### config.mk
export PLATFORM = asap7
export DESIGN_NAME = instruction_fetch
export DESIGN_NICKNAME = d
export VERILOG_FILES = /design/src/rtl/instruction_fetch_pkg.sv /design/src/rtl/instruction_fetch_timeout_counter.sv /design/src/rtl/instruction_fetch.sv
export SDC_FILE = /design/constraint.sdc
export NUM_CORES = 1
export LEC_CHECK = 0
export ABC_AREA = 0
export BUFFER_PORTS_ARGS = -buffer_cell BUFx2_ASAP7_75t_R
export CORE_AREA = 1 1 18 14.8
export CORNER = TC
export DETAILED_ROUTE_END_ITERATION = 6
export DIE_AREA = 0 0 19 15.8
export PLACE_DENSITY = 0.83
export SLEW_MARGIN = 20
export SYNTH_ARGS = -nofsm -noshare
export SYNTH_HDL_FRONTEND = slang
export SYNTH_SLANG_ARGS = --single-unit
### constraint.sdc
# times in ps, capacitances in fF
create_clock -name clk -period 887 [get_ports clk]
set_input_delay 177.4 -clock clk [delete_from_list [all_inputs] [get_ports clk]]
set_output_delay 177.4 -clock clk [all_outputs]
set_load 2 [all_outputs]
### src/rtl/instruction_fetch_pkg.sv
// Shared fetch-stage constants: datapath width, NOP encoding and the fetch FSM encoding.
package instruction_fetch_pkg;

  localparam int XLEN = 32;
  localparam logic [31:0] INST_NOP = 32'h0000_0013;

  typedef enum logic [1:0] {
    ST_IDLE = 2'd0,
    ST_REQ  = 2'd1,
    ST_DONE = 2'd2,
    ST_ERR  = 2'd3
  } fetch_state_t;

endpackage

### src/rtl/instruction_fetch_timeout_counter.sv
// Counts REQ cycles spent waiting for imem_ack; flag is high once the count reaches ACK_TIMEOUT.
module instruction_fetch_timeout_counter #(
  parameter int ACK_TIMEOUT = 255
) (
  input  logic       clk,
  input  logic       rst,
  input  logic       clear,
  input  logic       inc,
  output logic [7:0] cnt,
  output logic       flag
);

  always_ff @(posedge clk) begin
    if (rst || clear) begin
      cnt <= 8'd0;
    end else if (inc) begin
      cnt <= cnt + 8'd1;
    end
  end

  assign flag = (cnt == 8'(ACK_TIMEOUT));

endmodule

### src/rtl/instruction_fetch.sv
// Fetch stage: owns the PC, issues one imem request per phase_fetch and presents inst/PC to decode.
module instruction_fetch
  import instruction_fetch_pkg::*;
#(
  parameter logic [XLEN-1:0] RESET_VECTOR = 32'h0000_0000,
  parameter int              ACK_TIMEOUT  = 255
) (
  input  logic            clk,
  input  logic            rst,
  input  logic            phase_fetch,
  input  logic            phase_update,
  input  logic            jump_en_ex,
  input  logic [XLEN-1:0] jump_addr_ex,
  output logic            imem_req,
  output logic [XLEN-1:0] imem_addr,
  input  logic [31:0]     imem_rdata,
  input  logic            imem_ack,
  output logic [31:0]     inst,
  output logic [XLEN-1:0] curr_pc_fd,
  output logic [XLEN-1:0] next_pc_fd,
  output logic            fetch_done,
  output logic            fetch_busy,
  output logic            misalign_err,
  output logic            bus_err
);

  fetch_state_t    state;
  logic [XLEN-1:0] pc;
  logic [XLEN-1:0] pc_target;
  logic            start;
  logic            timeout;
  logic [7:0]      wait_cnt;

  assign start = (state == ST_IDLE) && phase_fetch && !misalign_err && !bus_err;

  always_comb begin
    pc_target = next_pc_fd;
    if (jump_en_ex) pc_target = {jump_addr_ex[XLEN-1:1], 1'b0};
  end

  instruction_fetch_timeout_counter #(.ACK_TIMEOUT(ACK_TIMEOUT)) u_timeout (
    .clk  (clk),
    .rst  (rst),
    .clear(start),
    .inc  ((state == ST_REQ) && !imem_ack),
    .cnt  (wait_cnt),
    .flag (timeout)
  );

  always_ff @(posedge clk) begin
    if (rst) begin
      state        <= ST_IDLE;
      pc           <= RESET_VECTOR;
      imem_req     <= 1'b0;
      imem_addr    <= RESET_VECTOR;
      inst         <= INST_NOP;
      curr_pc_fd   <= RESET_VECTOR;
      next_pc_fd   <= RESET_VECTOR + 32'd4;
      fetch_done   <= 1'b0;
      fetch_busy   <= 1'b0;
      misalign_err <= 1'b0;
      bus_err      <= 1'b0;
    end else begin
      case (state)
        ST_IDLE: begin
          if (start) begin
            state      <= ST_REQ;
            imem_req   <= 1'b1;
            imem_addr  <= pc;
            fetch_busy <= 1'b1;
          end
        end
        ST_REQ: begin
          // Ack wins over a timeout landing on the same cycle.
          if (imem_ack) begin
            state      <= ST_DONE;
            inst       <= imem_rdata;
            curr_pc_fd <= imem_addr;
            next_pc_fd <= imem_addr + 32'd4;
            imem_req   <= 1'b0;
            fetch_busy <= 1'b0;
            fetch_done <= 1'b1;
          end else if (timeout) begin
            state      <= ST_ERR;
            imem_req   <= 1'b0;
            fetch_busy <= 1'b0;
            bus_err    <= 1'b1;
          end
        end
        ST_DONE: begin
          state      <= ST_IDLE;
          fetch_done <= 1'b0;
        end
        default: state <= ST_ERR;
      endcase

      if (phase_update) begin
        if (pc_target[1]) misalign_err <= 1'b1;
        else              pc           <= pc_target;
      end
    end
  end

  logic unused_cnt;
  assign unused_cnt = ^wait_cnt;

endmodule

### asap7_excerpts/config.mk
# Excerpt of asap7/config.mk
# The design's config.mk overrides what is set with ?=.
export DONT_USE_CELLS          = *x1p*_ASAP7* *xp*_ASAP7*
export DONT_USE_CELLS          += SDF* ICG*
export PLACE_DENSITY ?= 0.60
export MIN_ROUTING_LAYER       ?= M2
export MIN_CLK_ROUTING_LAYER   ?= M4
export MAX_ROUTING_LAYER       ?= M7
### asap7_excerpts/tech.lef
# Excerpt of asap7/lef/asap7_tech_1x_201209.lef
LAYER M1
  TYPE ROUTING ;
  DIRECTION VERTICAL ;
  PITCH 0.036 ;
  WIDTH 0.018 ;
END M1
LAYER M2
  TYPE ROUTING ;
  DIRECTION HORIZONTAL ;
  WIDTH 0.018 ;
  PITCH 0.045 0.036 ;
END M2
LAYER M3
  TYPE ROUTING ;
  DIRECTION VERTICAL ;
  PITCH 0.036 ;
  WIDTH 0.018 ;
END M3
LAYER M4
  TYPE ROUTING ;
  DIRECTION HORIZONTAL ;
  PITCH 0.048 ;
  WIDTH 0.024 ;
END M4
LAYER M5
  TYPE ROUTING ;
  DIRECTION VERTICAL ;
  PITCH 0.048 ;
  WIDTH 0.024 ;
END M5
LAYER M6
  TYPE ROUTING ;
  DIRECTION HORIZONTAL ;
  PITCH 0.064 ;
  WIDTH 0.032 ;
END M6
LAYER M7
  TYPE ROUTING ;
  DIRECTION VERTICAL ;
  PITCH 0.064 ;
  WIDTH 0.032 ;
  TYPE ROUTING ;
  DIRECTION VERTICAL ;
END M7
# Excerpt of asap7/lef/asap7sc7p5t_28_R_1x_220121a.lef
SITE asap7sc7p5t
  CLASS CORE ;
  SIZE 0.054 BY 0.270 ;
END asap7sc7p5t
### asap7_excerpts/setRC.tcl
# Excerpt of asap7/setRC.tcl
# kohm/um and fF/um, for estimates until the routed wires are extracted.
set_layer_rc -layer M2 -resistance 4.62311E-02 -capacitance 1.84542E-01
set_layer_rc -layer M3 -resistance 3.63251E-02 -capacitance 1.53955E-01
set_layer_rc -layer M4 -resistance 2.03083E-02 -capacitance 1.89434E-01
set_layer_rc -layer M5 -resistance 1.93005E-02 -capacitance 1.71593E-01
set_layer_rc -layer M6 -resistance 1.18619E-02 -capacitance 1.76146E-01
set_layer_rc -layer M7 -resistance 1.25311E-02 -capacitance 1.47030E-01
set_wire_rc -signal -resistance 3.23151E-02 -capacitance 1.73323E-01
set_wire_rc -clock -resistance 5.13971E-02 -capacitance 1.44549E-01
### asap7_excerpts/cells.lib
/* Parts of the Liberty data used for synthesis and timing (excerpt, values as in the source).
   Cells: for some kinds of gate, the type with the most total area after synthesis of the first
   run. It also covers part of the worst setup path after synthesis of the first run. Delay tables
   are given for some arcs of that path. The other tables are samples, cut to their first index
   points. All files have the units and conditions of the first. Everything else is left out. */
/* asap7/lib/NLDM/asap7sc7p5t_OA_RVT_TT_nldm_211120.lib.gz */
library (asap7sc7p5t_OA_RVT_TT_nldm_211120) {
  delay_model : table_lookup;
  capacitive_load_unit (1,ff);
  leakage_power_unit : "1pW";
  time_unit : "1ps";
  voltage_unit : "1V";
  nom_temperature : 25;
  nom_voltage : 0.7;
  operating_conditions (PVT_0P7V_25C) {
    process : 1;
    temperature : 25;
    voltage : 0.7;
  }
  power_lut_template (power_template_7x7_x1) {
    variable_1 : input_transition_time;
    variable_2 : total_output_net_capacitance;
  }
  cell (OA211x2_ASAP7_75t_R) {
    area : 0.11664;
    leakage_power () {
      value : 158.446;
    }
    pin (Y) {
      direction : output;
      function : "(A1 * B * C) + (A2 * B * C)";
      internal_power () {
        related_pin : "C";
        when : "(!A1 * A2 * B)";
        rise_power (power_template_7x7_x1) {
          index_1 ("5, 10");
          index_2 ("1.44, 2.88, 5.76");
          values ( \
            "0.182451, 0.188444, 0.196101", \
            "0.18054, 0.186668, 0.194851" \
          );
        }
      }
    }
    pin (A1) {
      direction : input;
      capacitance : 0.488092;
      rise_capacitance : 0.483123;
      fall_capacitance : 0.488092;
    }
    pin (A2) {
      direction : input;
      capacitance : 0.516908;
      rise_capacitance : 0.516651;
      fall_capacitance : 0.516908;
    }
    pin (B) {
      direction : input;
      capacitance : 0.393812;
      rise_capacitance : 0.393812;
      fall_capacitance : 0.387549;
    }
    pin (C) {
      direction : input;
      capacitance : 0.404454;
      rise_capacitance : 0.404454;
      fall_capacitance : 0.395856;
    }
  }
}
/* asap7/lib/NLDM/asap7sc7p5t_SEQ_RVT_TT_nldm_220123.lib */
library (asap7sc7p5t_SEQ_RVT_TT_nldm_220123) {
  power_lut_template (passive_power_template_7x1) {
    variable_1 : input_transition_time;
  }
  cell (DFFHQNx1_ASAP7_75t_R) {
    area : 0.2916;
    leakage_power () {
      value : 229.737;
    }
    pin (QN) {
      direction : output;
      function : "IQN";
    }
    pin (CLK) {
      direction : input;
      capacitance : 0.474736;
      rise_capacitance : 0.474467;
      fall_capacitance : 0.474736;
      internal_power () {
        when : "(!D * !QN)";
        fall_power (passive_power_template_7x1) {
          index_1 ("5, 10, 20");
          values ( \
            "0.573837, 0.570405, 0.564506" \
          );
        }
      }
    }
    pin (D) {
      direction : input;
      capacitance : 0.558822;
      rise_capacitance : 0.558822;
      fall_capacitance : 0.555706;
    }
    ff (IQN,IQNN) {
      clocked_on : "CLK";
      next_state : "!D";
    }
  }
}
/* asap7/lib/NLDM/asap7sc7p5t_SIMPLE_RVT_TT_nldm_211120.lib.gz */
library (asap7sc7p5t_SIMPLE_RVT_TT_nldm_211120) {
  lu_table_template (delay_template_7x7_x1) {
    variable_1 : input_net_transition;
    variable_2 : total_output_net_capacitance;
  }
  cell (NAND2x1_ASAP7_75t_R) {
    area : 0.08748;
    pin (Y) {
      direction : output;
      function : "(!A) + (!B)";
      timing () {
        related_pin : "B";
        timing_sense : negative_unate;
        timing_type : combinational;
        cell_fall (delay_template_7x7_x1) {
          index_1 ("5, 10, 20, 40, 80, 160, 320");
          index_2 ("0.72, 1.44, 2.88, 5.76, 11.52, 23.04, 46.08");
          values ( \
            "6.5223, 8.65977, 12.8212, 21.0656, 37.5115, 70.413, 136.198", \
            "8.14373, 10.2745, 14.4145, 22.6994, 39.1016, 72.107, 137.834", \
            "10.2158, 13.1088, 17.7457, 25.9856, 42.3784, 75.3163, 141.036", \
            "12.9037, 16.8992, 23.1671, 32.7547, 49.335, 82.1571, 147.899", \
            "15.9811, 21.3879, 30.0204, 43.0511, 62.8081, 95.4389, 161.352", \
            "19.2702, 26.6206, 38.4652, 56.308, 82.4591, 122.475, 188.335", \
            "21.6028, 31.7518, 47.6553, 72.2157, 108.6, 161.703, 241.635" \
          );
        }
      }
    }
    pin (A) {
      direction : input;
      capacitance : 0.990183;
      rise_capacitance : 0.990183;
      fall_capacitance : 0.953971;
    }
    pin (B) {
      direction : input;
      capacitance : 0.990331;
      rise_capacitance : 0.988843;
      fall_capacitance : 0.990331;
    }
  }
  cell (OR3x1_ASAP7_75t_R) {
    area : 0.08748;
    leakage_power () {
      value : 98.7865;
    }
    pin (Y) {
      direction : output;
      function : "(A) + (B) + (C)";
    }
    pin (A) {
      direction : input;
      capacitance : 0.591509;
      rise_capacitance : 0.591509;
      fall_capacitance : 0.589412;
    }
    pin (B) {
      direction : input;
      capacitance : 0.553062;
      rise_capacitance : 0.541743;
      fall_capacitance : 0.553062;
    }
    pin (C) {
      direction : input;
      capacitance : 0.553348;
      rise_capacitance : 0.540973;
      fall_capacitance : 0.553348;
    }
  }
  cell (OR5x1_ASAP7_75t_R) {
    area : 0.11664;
    pin (Y) {
      direction : output;
      function : "(A) + (B) + (C) + (D) + (E)";
      timing () {
        related_pin : "D";
        timing_sense : positive_unate;
        timing_type : combinational;
        cell_fall (delay_template_7x7_x1) {
          index_1 ("5, 10, 20, 40, 80, 160, 320");
          index_2 ("0.72, 1.44, 2.88, 5.76, 11.52, 23.04, 46.08");
          values ( \
            "44.6908, 49.2115, 56.4954, 68.3549, 88.8618, 127.063, 201.907", \
            "45.8259, 50.3696, 57.6235, 69.4994, 90.048, 128.197, 203.048", \
            "47.8468, 52.3726, 59.6515, 71.5095, 92.0576, 130.219, 205.047", \
            "51.3961, 55.9351, 63.1926, 75.0521, 95.6129, 133.757, 208.621", \
            "56.8545, 61.5112, 68.937, 80.9289, 101.544, 139.736, 214.59", \
            "64.6444, 69.4907, 77.1637, 89.4684, 110.467, 149.096, 224.027", \
            "76.0607, 81.3462, 89.5397, 102.439, 123.923, 162.694, 238.036" \
          );
        }
      }
    }
    pin (A) {
      direction : input;
      capacitance : 0.516661;
      rise_capacitance : 0.516661;
      fall_capacitance : 0.515297;
    }
    pin (B) {
      direction : input;
      capacitance : 0.469667;
      rise_capacitance : 0.458156;
      fall_capacitance : 0.469667;
    }
    pin (C) {
      direction : input;
      capacitance : 0.468006;
      rise_capacitance : 0.456165;
      fall_capacitance : 0.468006;
    }
    pin (D) {
      direction : input;
      capacitance : 0.468636;
      rise_capacitance : 0.457041;
      fall_capacitance : 0.468636;
    }
    pin (E) {
      direction : input;
      capacitance : 0.505944;
      rise_capacitance : 0.493509;
      fall_capacitance : 0.505944;
    }
  }
}
-- Word-level counts from Yosys, hierarchy flattened
Cells that the tools add are included.
- eq/ne operators: 6
- multiplexer cells: 11
- reductions and logical operators: 19
- add/subtract/negate cells: 2
- bitwise gates (word level): 2
- operators with widths (kind ; count):
    $add 32x3->32 const B ; 1
    $mux 32 ; 1
    $reduce_and 2->1 ; 6
    $add 8x1->8 const B ; 1
    $eq 8x8->1 const B ; 1
    $mux 2 ; 3
    $pmux 2 s3 ; 1
    $reduce_and 3->1 ; 2
    $logic_and 1x1->1 ; 4
    $mux 1 ; 4
    $pmux 1 s2 ; 2
    $reduce_bool 2->1 ; 2
    $logic_not 1->1 ; 3
    $ne 3x3->1 const B ; 1
    $eq 2x1->1 const B ; 1
    $eq 2x2->1 const B ; 1
    $logic_not 2->1 ; 1
    $ne 2x1->1 const B ; 1
    $ne 2x2->1 const B ; 1
    $not 1->1 ; 2
    $logic_or 1x1->1 ; 1
- flip-flop bits (word level): 171
- logic and storage cells: 51

-- Depth between registers and ports, before layout
Gate-level depths: netlist of the first run.
- depth in word-level cells: 6
- depth in mapped cells: 6
- gate-level depth less buffers: 5

-- Modules after synthesis
From an unflattened synthesis of the first run, not the netlist that was laid out.
- cells, all modules: 892
- area total of the unflattened synthesis: 115.342 sq um
- modules (own cells, without submodules) (module ; times used ; sequential area each (sq um) ; area an instance (sq um) ; cells each):
    instruction_fetch ; 1 ; 46.948 ; 109.846 ; 849
    instruction_fetch_timeout_counter ; 1 ; 2.333 ; 5.497 ; 43

-- Least setup slack after synthesis of the first run
OpenSTA, ideal clock, no wires.
- path type: in2reg
- start point: in imem_ack
- end point: reg next_pc_fd[31]
- stages: 5
- data arrival time: 368.7 ps
- setup slack: 497.6 ps
- setup time: 20.7 ps
- cells stage by stage: NAND2x1 OR4x1 OR5x1 OR4x1 OAI21x1
- cells in the longest elaborated chain, start to end: 1
- RTL lines (item ; RTL line ; source):
    start: declaration ; instruction_fetch.sv:17 ; input logic imem_ack,
    $reduce_and 2->1 (no line) ; -- ;
    end signal: assignment ; instruction_fetch.sv:58 ; next_pc_fd <= RESET_VECTOR + 32'd4;
    end signal: assignment ; instruction_fetch.sv:79 ; next_pc_fd <= imem_addr + 32'd4;
    end: declaration ; instruction_fetch.sv:20 ; output logic [XLEN-1:0] next_pc_fd,
Every way passes these cells.
A chain may end at the register's enable or synchronous reset.

-- Worst setup path in the final report of the first run
- start point: in imem_ack
- end point: reg next_pc_fd[16]
The elaborated chain is that of the path after synthesis.

-- Use of the excerpt's cells after synthesis of the first run
- instances and area (cell type ; count ; total area (sq um)):
    DFFHQNx1 ; 169 ; 49.280
    OA211x2 ; 129 ; 15.047
    OR3x1 ; 88 ; 7.698
    NAND2x1 ; 84 ; 7.348
    OR5x1 ; 6 ; 0.700
    other types (20) ; 391 ; 33.184
    total ; 867 ; 113.257

-- Cell delays on the worst setup path before layout of the first run
OpenSTA, ideal clock, no wires.
- path type: in2reg
- arrival at the input port: 177.4 ps
- arcs (cell type ; timing arc ; edges ; input transition (ps) ; output load (fF) ; arc delay (ps)):
    NAND2x1 ; B -> Y ; rise -> fall ; 0.0 ; 3.57 ; 13.2
    OR4x1 ; D -> Y ; fall -> fall ; 28.1 ; 5.06 ; 60.0
    OR5x1 ; D -> Y ; fall -> fall ; 42.7 ; 3.10 ; 64.5
    OR4x1 ; C -> Y ; fall -> fall ; 33.0 ; 1.25 ; 44.6
    OAI21x1 ; B -> Y ; fall -> rise ; 17.9 ; 0.56 ; 9.1
- data arrival time: 368.7 ps
- data required time: 866.3 ps
- setup slack: 497.6 ps

==> results of run 1 <==
## per-stage QoR
| step | cells | power (W) | area [µm²] | hold slack, ps | setup slack [ps] |
|---|---|---|---|---|---|
| after floorplan | 869 | 0.0003332 | 113.3 | 51.56 | 497.6 |
| after global placement | 1105 | 0.0003574 | 126.5 | 57.29 | 329.7 |
| after detailed placement | 1105 | 0.0003584 | 126.5 | 57.45 | 331.7 |
| after CTS | 1137 | 0.0005601 | 132.7 | 57.42 | 419.4 |
| after global routing | 1137 | 0.0005720 | 132.7 | 58.14 | 393.5 |
| final | 1137 | 0.0005583 | 132.7 | 55.49 | 402.8 |
## metal layers
metal  up-vias  share of wire  global-route usage
M7           -              0                   0
M6           0              0                   0
M5           0          0.053             0.03595
M4         127           0.12             0.03877
M3         650           0.43              0.1854
M2        4538           0.39              0.2487
M1        3276              -                   -
## state kept, by name (all words and copies together) (netlist names)
name           flops
bus_err            1
curr_pc_fd        31
fetch_busy         1
fetch_done         1
imem_addr         31
inst              32
misalign_err       1
next_pc_fd        30
pc                31
state              2
u_timeout.cnt      8
## layout by cell type, fill, tap and decap left out, types with 8 or more instances in the layout
cell type and instances:
OR2x2 10, OA211x2 129, XNOR2x2 8, DFFHQNx1 168
OA21x2 13, INVx1 134, BUFx2 198, AOI211x1 32
AND2x2 19, OR3x1 88, OA31x2 9, NOR2x1 22
OR4x1 24, AND3x1 16, BUFx10 16, AO21x1 11
NAND2x1 84
## worst paths after layout
kind	startpoint	end	slack [ps]
setup / recovery	imem_ack	next_pc_fd[16]	403
hold reg to reg	curr_pc_fd[31]	curr_pc_fd[31]	55
setup reg to reg	state[0]	u_timeout.cnt[5]	410
hold / removal	curr_pc_fd[31]	curr_pc_fd[31]	55
## power breakdown
group	total, W	leakage (nW)	internal (W)	switching [W]
Sequential	0.000260	37.7	0.000248	0.0000127
Clock	0.000208	8.08	0.000111	0.0000965
Combinational	0.0000902	73.5	0.0000415	0.0000487
Total	0.000558	119	0.000400	0.000158
## cells by family (layout without fill, tap and decap cells)
| logic type | Yosys count | after routing | share of synthesized area |
|---|---|---|---|
| flip-flops | 169 | 169 | 0.4351 |
| XOR/XNOR | 11 | 11 | 0.01558 |
| buffers and inverters | 206 | 374 | 0.09797 |
| AND/OR/NAND/NOR | 276 | 276 | 0.2208 |
| AO/OA/AOI/OAI | 204 | 204 | 0.2302 |
| other | 1 | 3 | 0.0003862 |
## cell type report
class	count	share of cell area
Timing Repair Buffer	207	0.1160
Clock inverter	12	0.01384
Multi-Input combinational cell	491	0.3982
Tie cell	3	0.0009889
Inverter	135	0.04461
Clock buffer	20	0.03285
Sequential cell	169	0.3715
Tap cell	100	0.02198
==> impl_metrics.ini, run 1 <==
[status]
status = finished clean

[placed_design]
place_hpwl_um = 1769
gp_congestion = 0.5362
io_buffers = 198

[final_layout]
antenna_cells = 0
syn2layout_area_growth_pct = 17.16
seq_area_um2 = 49.30
layout-drive-gt1-share = 0.4166
fillerInstances = 1146
finalCoreUtilization = 0.5797
layout.nets = 1094
multi_input_area_um2 = 52.84

[grt]
grt_max_degree = 64
gr-total-overflow = 0
grt.total_usage = 0.1033
grt_pass1_vias = 7860
grt_pass1_wl_um = 3979

[cts]
cts_tree = built
cts_buffers = 17
clock-sinks = 169
cts_resized = 0
cts_root_buf = BUFx4
cts.clk_slew.worst_paths_ps = 17
cts_buffer_depth = 2
postCtsSetupRepairBufs = 0
cts_hold_buf = 0
clock_latency_ps = 85
cts-htree-levels = 4

[worst_setup_path]
crit_buf_inv = 2
cp-start-kind = input pin
crit_required_ps = 954
rr_worst_depth = 5
cp-end-kind = flop
path_depth = 7
crit_family = simple AND/OR/NAND/NOR gates
crit_chain = BUFx2 > NAND2x1 > BUFx6f > OR2x2 > AND2x2 > AO21x1 > AND2x2
crit_fanout = 48
path_common_cell = AND2x2
worstSetupPathType = in -> reg
critPathArrivalTime_ps = 551
slowest_stage = OR2x2
max_stage_delay_ps = 100

[drt]
m2_length_um = 1007
ant_nets = 0
wl_m4_um = 323
via_per_inst = 7.556
routedWlPerCell_um = 2.274
wl_m3_um = 1117
vias = 8591
drt_iter0_markers = 244
drcViolationCount = 0
routed_wl_um = 2585
drtPass1Iterations = 4

[power]
power_leakage_nw = 119.3
ir_worst_vdd_v = 0.001480
power.density_mw_per_mm2 = 4208

[synth]
yosysUniqueCellTypes = 25
syn_inst = 867
yosysMostFrequentCell = DFFHQNx1
synth_commonest_cells = DFFHQNx1 (169), INVx1 (135), OA211x2 (129)
ys_seq_elements = 169
ys_top_cells_by_area = DFFHQNx1 (44%), OA211x2 (13%), OR3x1 (6.8%)
yosysSeqAreaShare = 0.4351
synth.avg_cell_area_um2 = 0.1306
async_flop_share = 0
syn_area_um2 = 113.3
yosysTopAreaCell = DFFHQNx1
ys_warn_count = 1
synth_top_cell_area_share = 0.4351
synthFlopType = DFFHQNx1

[sta]
final_max_slew_viol_count = 0
finalHoldViolCount = 0
fin_crit_sh = 0.5459
setup_violations = 0
clock_skew_ps = 6.566
fmax_mhz = 2065
fin_crit_ps = 484.2
rsz0062_at_grt = false
worstMarginPinSlew_ps = 247.8
tns_ps = 0
slew_headroom = 0.2257

[die]
core_region_area_um2 = 228.9
die_x_um = 19
io_pins = 203
start_util = 0.4948
die_h_um = 15.80
num_rows = 50
dieArea_um2 = 300.2

[job]
drv_cap = 0

[hold_path]
min_path_type = reg -> reg
worstHoldPathCells = 1
Note: power is estimated with default switching activity, not from simulation.
==> inputs of run 2 (changes only) <==
Settings changed: ABC_AREA 0 to 1, CORE_AREA 1 1 18 14.8 to 1 1 18.4 15.2, DIE_AREA 0 0 19 15.8 to 0 0 19.4 16.2, PLACE_DENSITY 0.83 to 0.82.
Clock period 887 ps to 500 ps, I/O delays scaled along.
==> impl_metrics.ini, run 2 <==
[status]
status = finished clean

[final_layout]
syn2layout_area_growth_pct = 16.29
final_cell_mix = BUFx2 (201), INVx1 (176), DFFHQNx1 (169), OA21x2 (143), NOR2x1 (84)
antenna_cells = 0
layout.nets = 1212
layout-drive-gt1-share = 0.3835
layout_commonest_cell = BUFx2
top_register = inst
largest_reg_flops = 32
layout.cells.non_filler = 1259

[cts]
clock-sinks = 169
cts.clk_slew.worst_paths_ps = 17
cts_buffers = 17
cts_root_buf = BUFx4
cts_hold_buf = 0
cts_tree = built
clock_latency_ps = 85
cts_resized = 0
postCtsSetupRepairBufs = 0
cts_buffer_depth = 2
cts-htree-levels = 4

[synth]
yosysMostFrequentCell = INVx1
ys_top_cells_by_area = DFFHQNx1 (41%), OA21x2 (12%), INVx1 (6.5%)
syn_inst = 971
yosysSeqAreaShare = 0.4134
async_flop_share = 0
synth.avg_cell_area_um2 = 0.1228
ys_seq_elements = 169
yosysTopAreaCell = DFFHQNx1
ys_warn_count = 1
synthFlopType = DFFHQNx1
synth_top_cell_area_share = 0.4134
synth_commonest_cells = INVx1 (177), DFFHQNx1 (169), OA21x2 (143)
yosysUniqueCellTypes = 23
syn_area_um2 = 119.2

[hold_path]
min_from = pc[2]
min_path_type = reg -> reg

[worst_setup_path]
reg2reg_from = state[1]
crit_required_ps = 400
critPathLaunch = imem_addr[25]
slowest_stage = DFFHQNx1
cp-end-kind = primary output
max_stage_delay_ps = 60
cp-start-kind = flop
worstSetupPathType = reg -> out
crit_fanout = 6
crit_chain = INVx1 > BUFx2
critPathArrivalTime_ps = 222

[die]
io_pins = 203
die_x_um = 19.40
dieArea_um2 = 314.3
start_util = 0.4898
num_rows = 52
die_h_um = 16.20
core_region_area_um2 = 243.4

[sta]
final_max_slew_viol_count = 0
finalHoldViolCount = 0
fin_crit_sh = 0.6433
slew_headroom = 0.2493
clock_skew_ps = 5.831
tns_ps = 0
fin_crit_ps = 321.7
worstMarginPinSlew_ps = 240.2
setup_violations = 0
fmax_mhz = 3109
rsz0062_at_grt = false

[grt]
grt_pass1_wl_um = 4004
grt_pass1_vias = 8058
gr-total-overflow = 0
grt_max_degree = 62
grt.total_usage = 0.09820

[power]
clkPwrFrac = 0.315
ir_worst_vdd_v = 0.002778
p_total_w = 0.001087
comb_power_share = 0.229
power_leakage_nw = 122.3
internal-power_w = 0.0007633
power.density_mw_per_mm2 = 7840
power.switching_w = 0.0003235
switching_share = 0.2976
seq_power_share = 0.457

[drt]
drtPass1Iterations = 3
drcViolationCount = 0
drt_iter0_markers = 134
routedWlPerCell_um = 2.021
vias = 8656
ant_nets = 0
via_per_inst = 6.875
routed_wl_um = 2545

[job]
drv_cap = 0

[placed_design]
gp_congestion = 0.5526
io_buffers = 198
place_inst = 1227
place_hpwl_um = 1870
[run 2: cell types whose count changed in the layout (fill, tap and decap cells not counted), moves of 10 or more]
cell,change
NAND3x1,+10
AO21x1,+69
OAI21x1,+23
OA211x2,-102
OR3x1,-88
AOI21x1,+58
INVx1,+42
OR4x1,-24
OA21x2,+130
AOI211x1,-32
NOR2x1,+62
OR2x2,-10
[run 2: per-layer routing]
metal,routed length [µm],GRT usage,up-vias,share of wire
M4,278,0.03276,114,0.11
M5,95,0.02643,0,0.037
M1,-,-,3420,-
M7,0,0,-,0
M6,0,0,0,0
M3,1110,0.1797,543,0.44
M2,1061,0.2423,4579,0.42
[run 2: cell families (layout without fill, tap and decap cells)]
logic type	count (synthesis)	after routing	synth area share
AOI/OAI and AO/OA	338	338	0.2937
other	1	3	0.0003669
buffers and inverters	242	424	0.1059
xor gates and xnor gates	3	3	0.004036
and+or+nand+nor	218	218	0.1826
DFF	169	169	0.4134
[run 2: metrics by stage]
stage,hold slack (ps),instance area [µm²],setup slack [ps],util
finish,47.54,138.6,178.3,0.5696
global route,47.08,138.6,169.9,0.5696
CTS,48.25,138.6,177.7,0.5696
detailed placement,51.68,133.5,134.8,0.5486
global placement,51.20,133.5,139.4,0.5486
floorplan,50.45,119.3,234.3,-
[run 2: layout make-up]
| type | count | area (µm²) |
|---|---|---|
| Tap cell | 104 | 3.033 |
| Clock inverter | 7 | 0.6707 |
| Multi-Input combinational cell | 559 | 57.26 |
| Sequential cell | 169 | 49.28 |
| Timing Repair Buffer | 211 | 15.80 |
| Inverter | 181 | 8.019 |
| Fill cell | 1294 | 104.7 |
| Tie cell | 3 | 0.1312 |
| Clock buffer | 25 | 4.432 |
[run 2: worst paths after layout]
check                    to  slack (ps)  depth (start not counted)
max reg2reg  next_pc_fd[22]         184                          7
min reg2reg    imem_addr[2]          48                          1
max           imem_addr[25]         178                          2
min            imem_addr[2]          48                          1
[run 2: worst max-delay path, delay by kind of cell (launching register included)]
kind,cells,cell delay (ps)
buffers and inverters,2,77
DFF,1,60
[run 2: power groups by stage]
stage          Sequential (W)  Clock (W)  Combinational [W]
3_5_place_dp         0.000510          0           0.000249
5_1_grt              0.000498   0.000357           0.000261
2_1_floorplan        0.000504          0           0.000191
4_1_cts              0.000497   0.000345           0.000250
3_3_place_gp         0.000510          0           0.000247
6_report             0.000496   0.000342           0.000249
==> inputs of run 3 (changes only) <==
Settings changed: PLACE_DENSITY 0.82 to 0.85.
Clock period 500 ps to 270 ps, I/O delays scaled along.
==> impl_metrics.ini, run 3 (synthesis gave the netlist of run 2 again) <==
[final_layout]
syn2layout_area_growth_pct = 22.36
fillerInstances = 1190
top_register = inst
layout.cells.non_filler = 1320
finalCoreUtilization = 0.5993
layout.nets = 1275
layout_commonest_cell = BUFx2
final_cell_mix = BUFx2 (201), INVx1 (166), DFFHQNx1 (164), OA21x2 (143), NOR2x1 (81)
multi_input_area_um2 = 57.49
design_area_um2 = 145.9
antenna_cells = 0
largest_reg_flops = 32
seq_area_um2 = 49.35
layout-drive-gt1-share = 0.4301

[sta]
setup_violations = 0
tns_ps = 0
worstMarginPinSlew_ps = 109.4
final_max_slew_viol_count = 0
fin_crit_ps = 263.3
fmax_mhz = 3798
clock_skew_ps = 5.875
finalHoldViolCount = 0
slew_headroom = 0.6581
setup_slack_ps = 6.671
fin_crit_sh = 0.9753

[die]
io_pins = 203
die_x_um = 19.40
num_rows = 52
dieArea_um2 = 314.3
die_h_um = 16.20
core_region_area_um2 = 243.4
start_util = 0.4898

[drt]
routed_wl_um = 2706
vias = 9041
drtPass1Iterations = 4
ant_nets = 0
drcViolationCount = 0
routedWlPerCell_um = 2.050
drt_iter0_markers = 226
via_per_inst = 6.849

[worst_setup_path]
slowest_stage = DFFHQNx1
cp-start-kind = flop
path_common_cell = NOR2x1
crit_buf_inv = 2
cp-end-kind = flop
worstSetupPathType = reg -> reg
crit_chain = NAND3x2 > BUFx6f > BUFx12f > NOR2x1 > AO21x1 > OAI21x1 > NAND2x1 > NOR2x1
crit_required_ps = 340
crit_fanout = 16
max_stage_delay_ps = 68
crit_family = simple AND/OR/NAND/NOR gates
critPathArrivalTime_ps = 333

[power]
power_leakage_nw = 135.6
ir_worst_vdd_v = 0.005709
power.density_mw_per_mm2 = 14580

[grt]
grt.total_usage = 0.1030
gr-total-overflow = 0
grt_pass1_wl_um = 4188
grt_pass1_vias = 8347
grt_max_degree = 56

[job]
drv_cap = 0

[hold_path]
min_path_type = in -> reg

[cts]
cts_tree = built
cts_buffer_depth = 2
cts.clk_slew.worst_paths_ps = 19
clock_latency_ps = 86
cts-htree-levels = 4
cts_root_buf = BUFx4
clock-sinks = 169
cts_buffers = 17

[placed_design]
place_area_um2 = 136.7
dp_slack_ps = 5.185
io_buffers = 198
place_inst = 1257
gp_congestion = 0.5544
place_hpwl_um = 1980

[status]
status = finished clean
[run 3: cell type report]
cell class / instances / area share
clock buffers: 27 / 0.03649
repair buffers: 274 / 0.1515
flip-flops and latches: 169 / 0.3384
well taps: 104 / 0.02079
clock inverters: 3 / 0.001699
inverters: 181 / 0.05608
multi-input cells: 559 / 0.3941
tie cells: 3 / 0.0008996
[run 3: through the flow]
stage	hold WS, ps	total power (W)
6_report	4.372	0.002126
5_1_grt	0.02851	0.002178
4_1_cts	2.775	0.002101
3_5_place_dp	51.58	0.001426
3_3_place_gp	51.10	0.001421
2_1_floorplan	50.45	0.001288
[run 3: path summary, 6_finish.rpt]
kind                      start             end  slack, ps  cells past startpoint
setup / recovery       state[1]  next_pc_fd[25]          7                      8
hold / removal    imem_rdata[4]         inst[4]          4                      3
setup reg to reg       state[1]  next_pc_fd[25]          7                      8
hold reg to reg           pc[2]    imem_addr[2]         47                      1
[run 3: timing repair]
action                                 in CTS  in global routing
endpoints found under the hold margin       0                  4
setup endpoints to repair                   6                 34
setup buffers                               4                 25
hold buffers                                0                  4
resized for setup                           2                 25
cloned                                      0                  1
[run 3: tightest hold or removal path, stage by stage]
cell,delay [ps]
BUFx2,15
AO21x1,18
AO21x1,18
[run 3: metal layers]
| metal | part of all wire | track usage | routed length, µm | vias up |
|---|---|---|---|---|
| M7 | 0 | 0 | 0 | - |
| M6 | 0 | 0 | 0 | 0 |
| M5 | 0.037 | 0.02787 | 101 | 0 |
| M4 | 0.12 | 0.03840 | 331 | 123 |
| M3 | 0.44 | 0.1910 | 1199 | 639 |
| M2 | 0.40 | 0.2471 | 1074 | 4736 |
| M1 | - | - | - | 3543 |
[run 3: where the power goes]
part / internal (W) / switching (W)
Combinational: 0.000248 / 0.000276
Clock: 0.000409 / 0.000282
Sequential: 0.000862 / 0.0000491
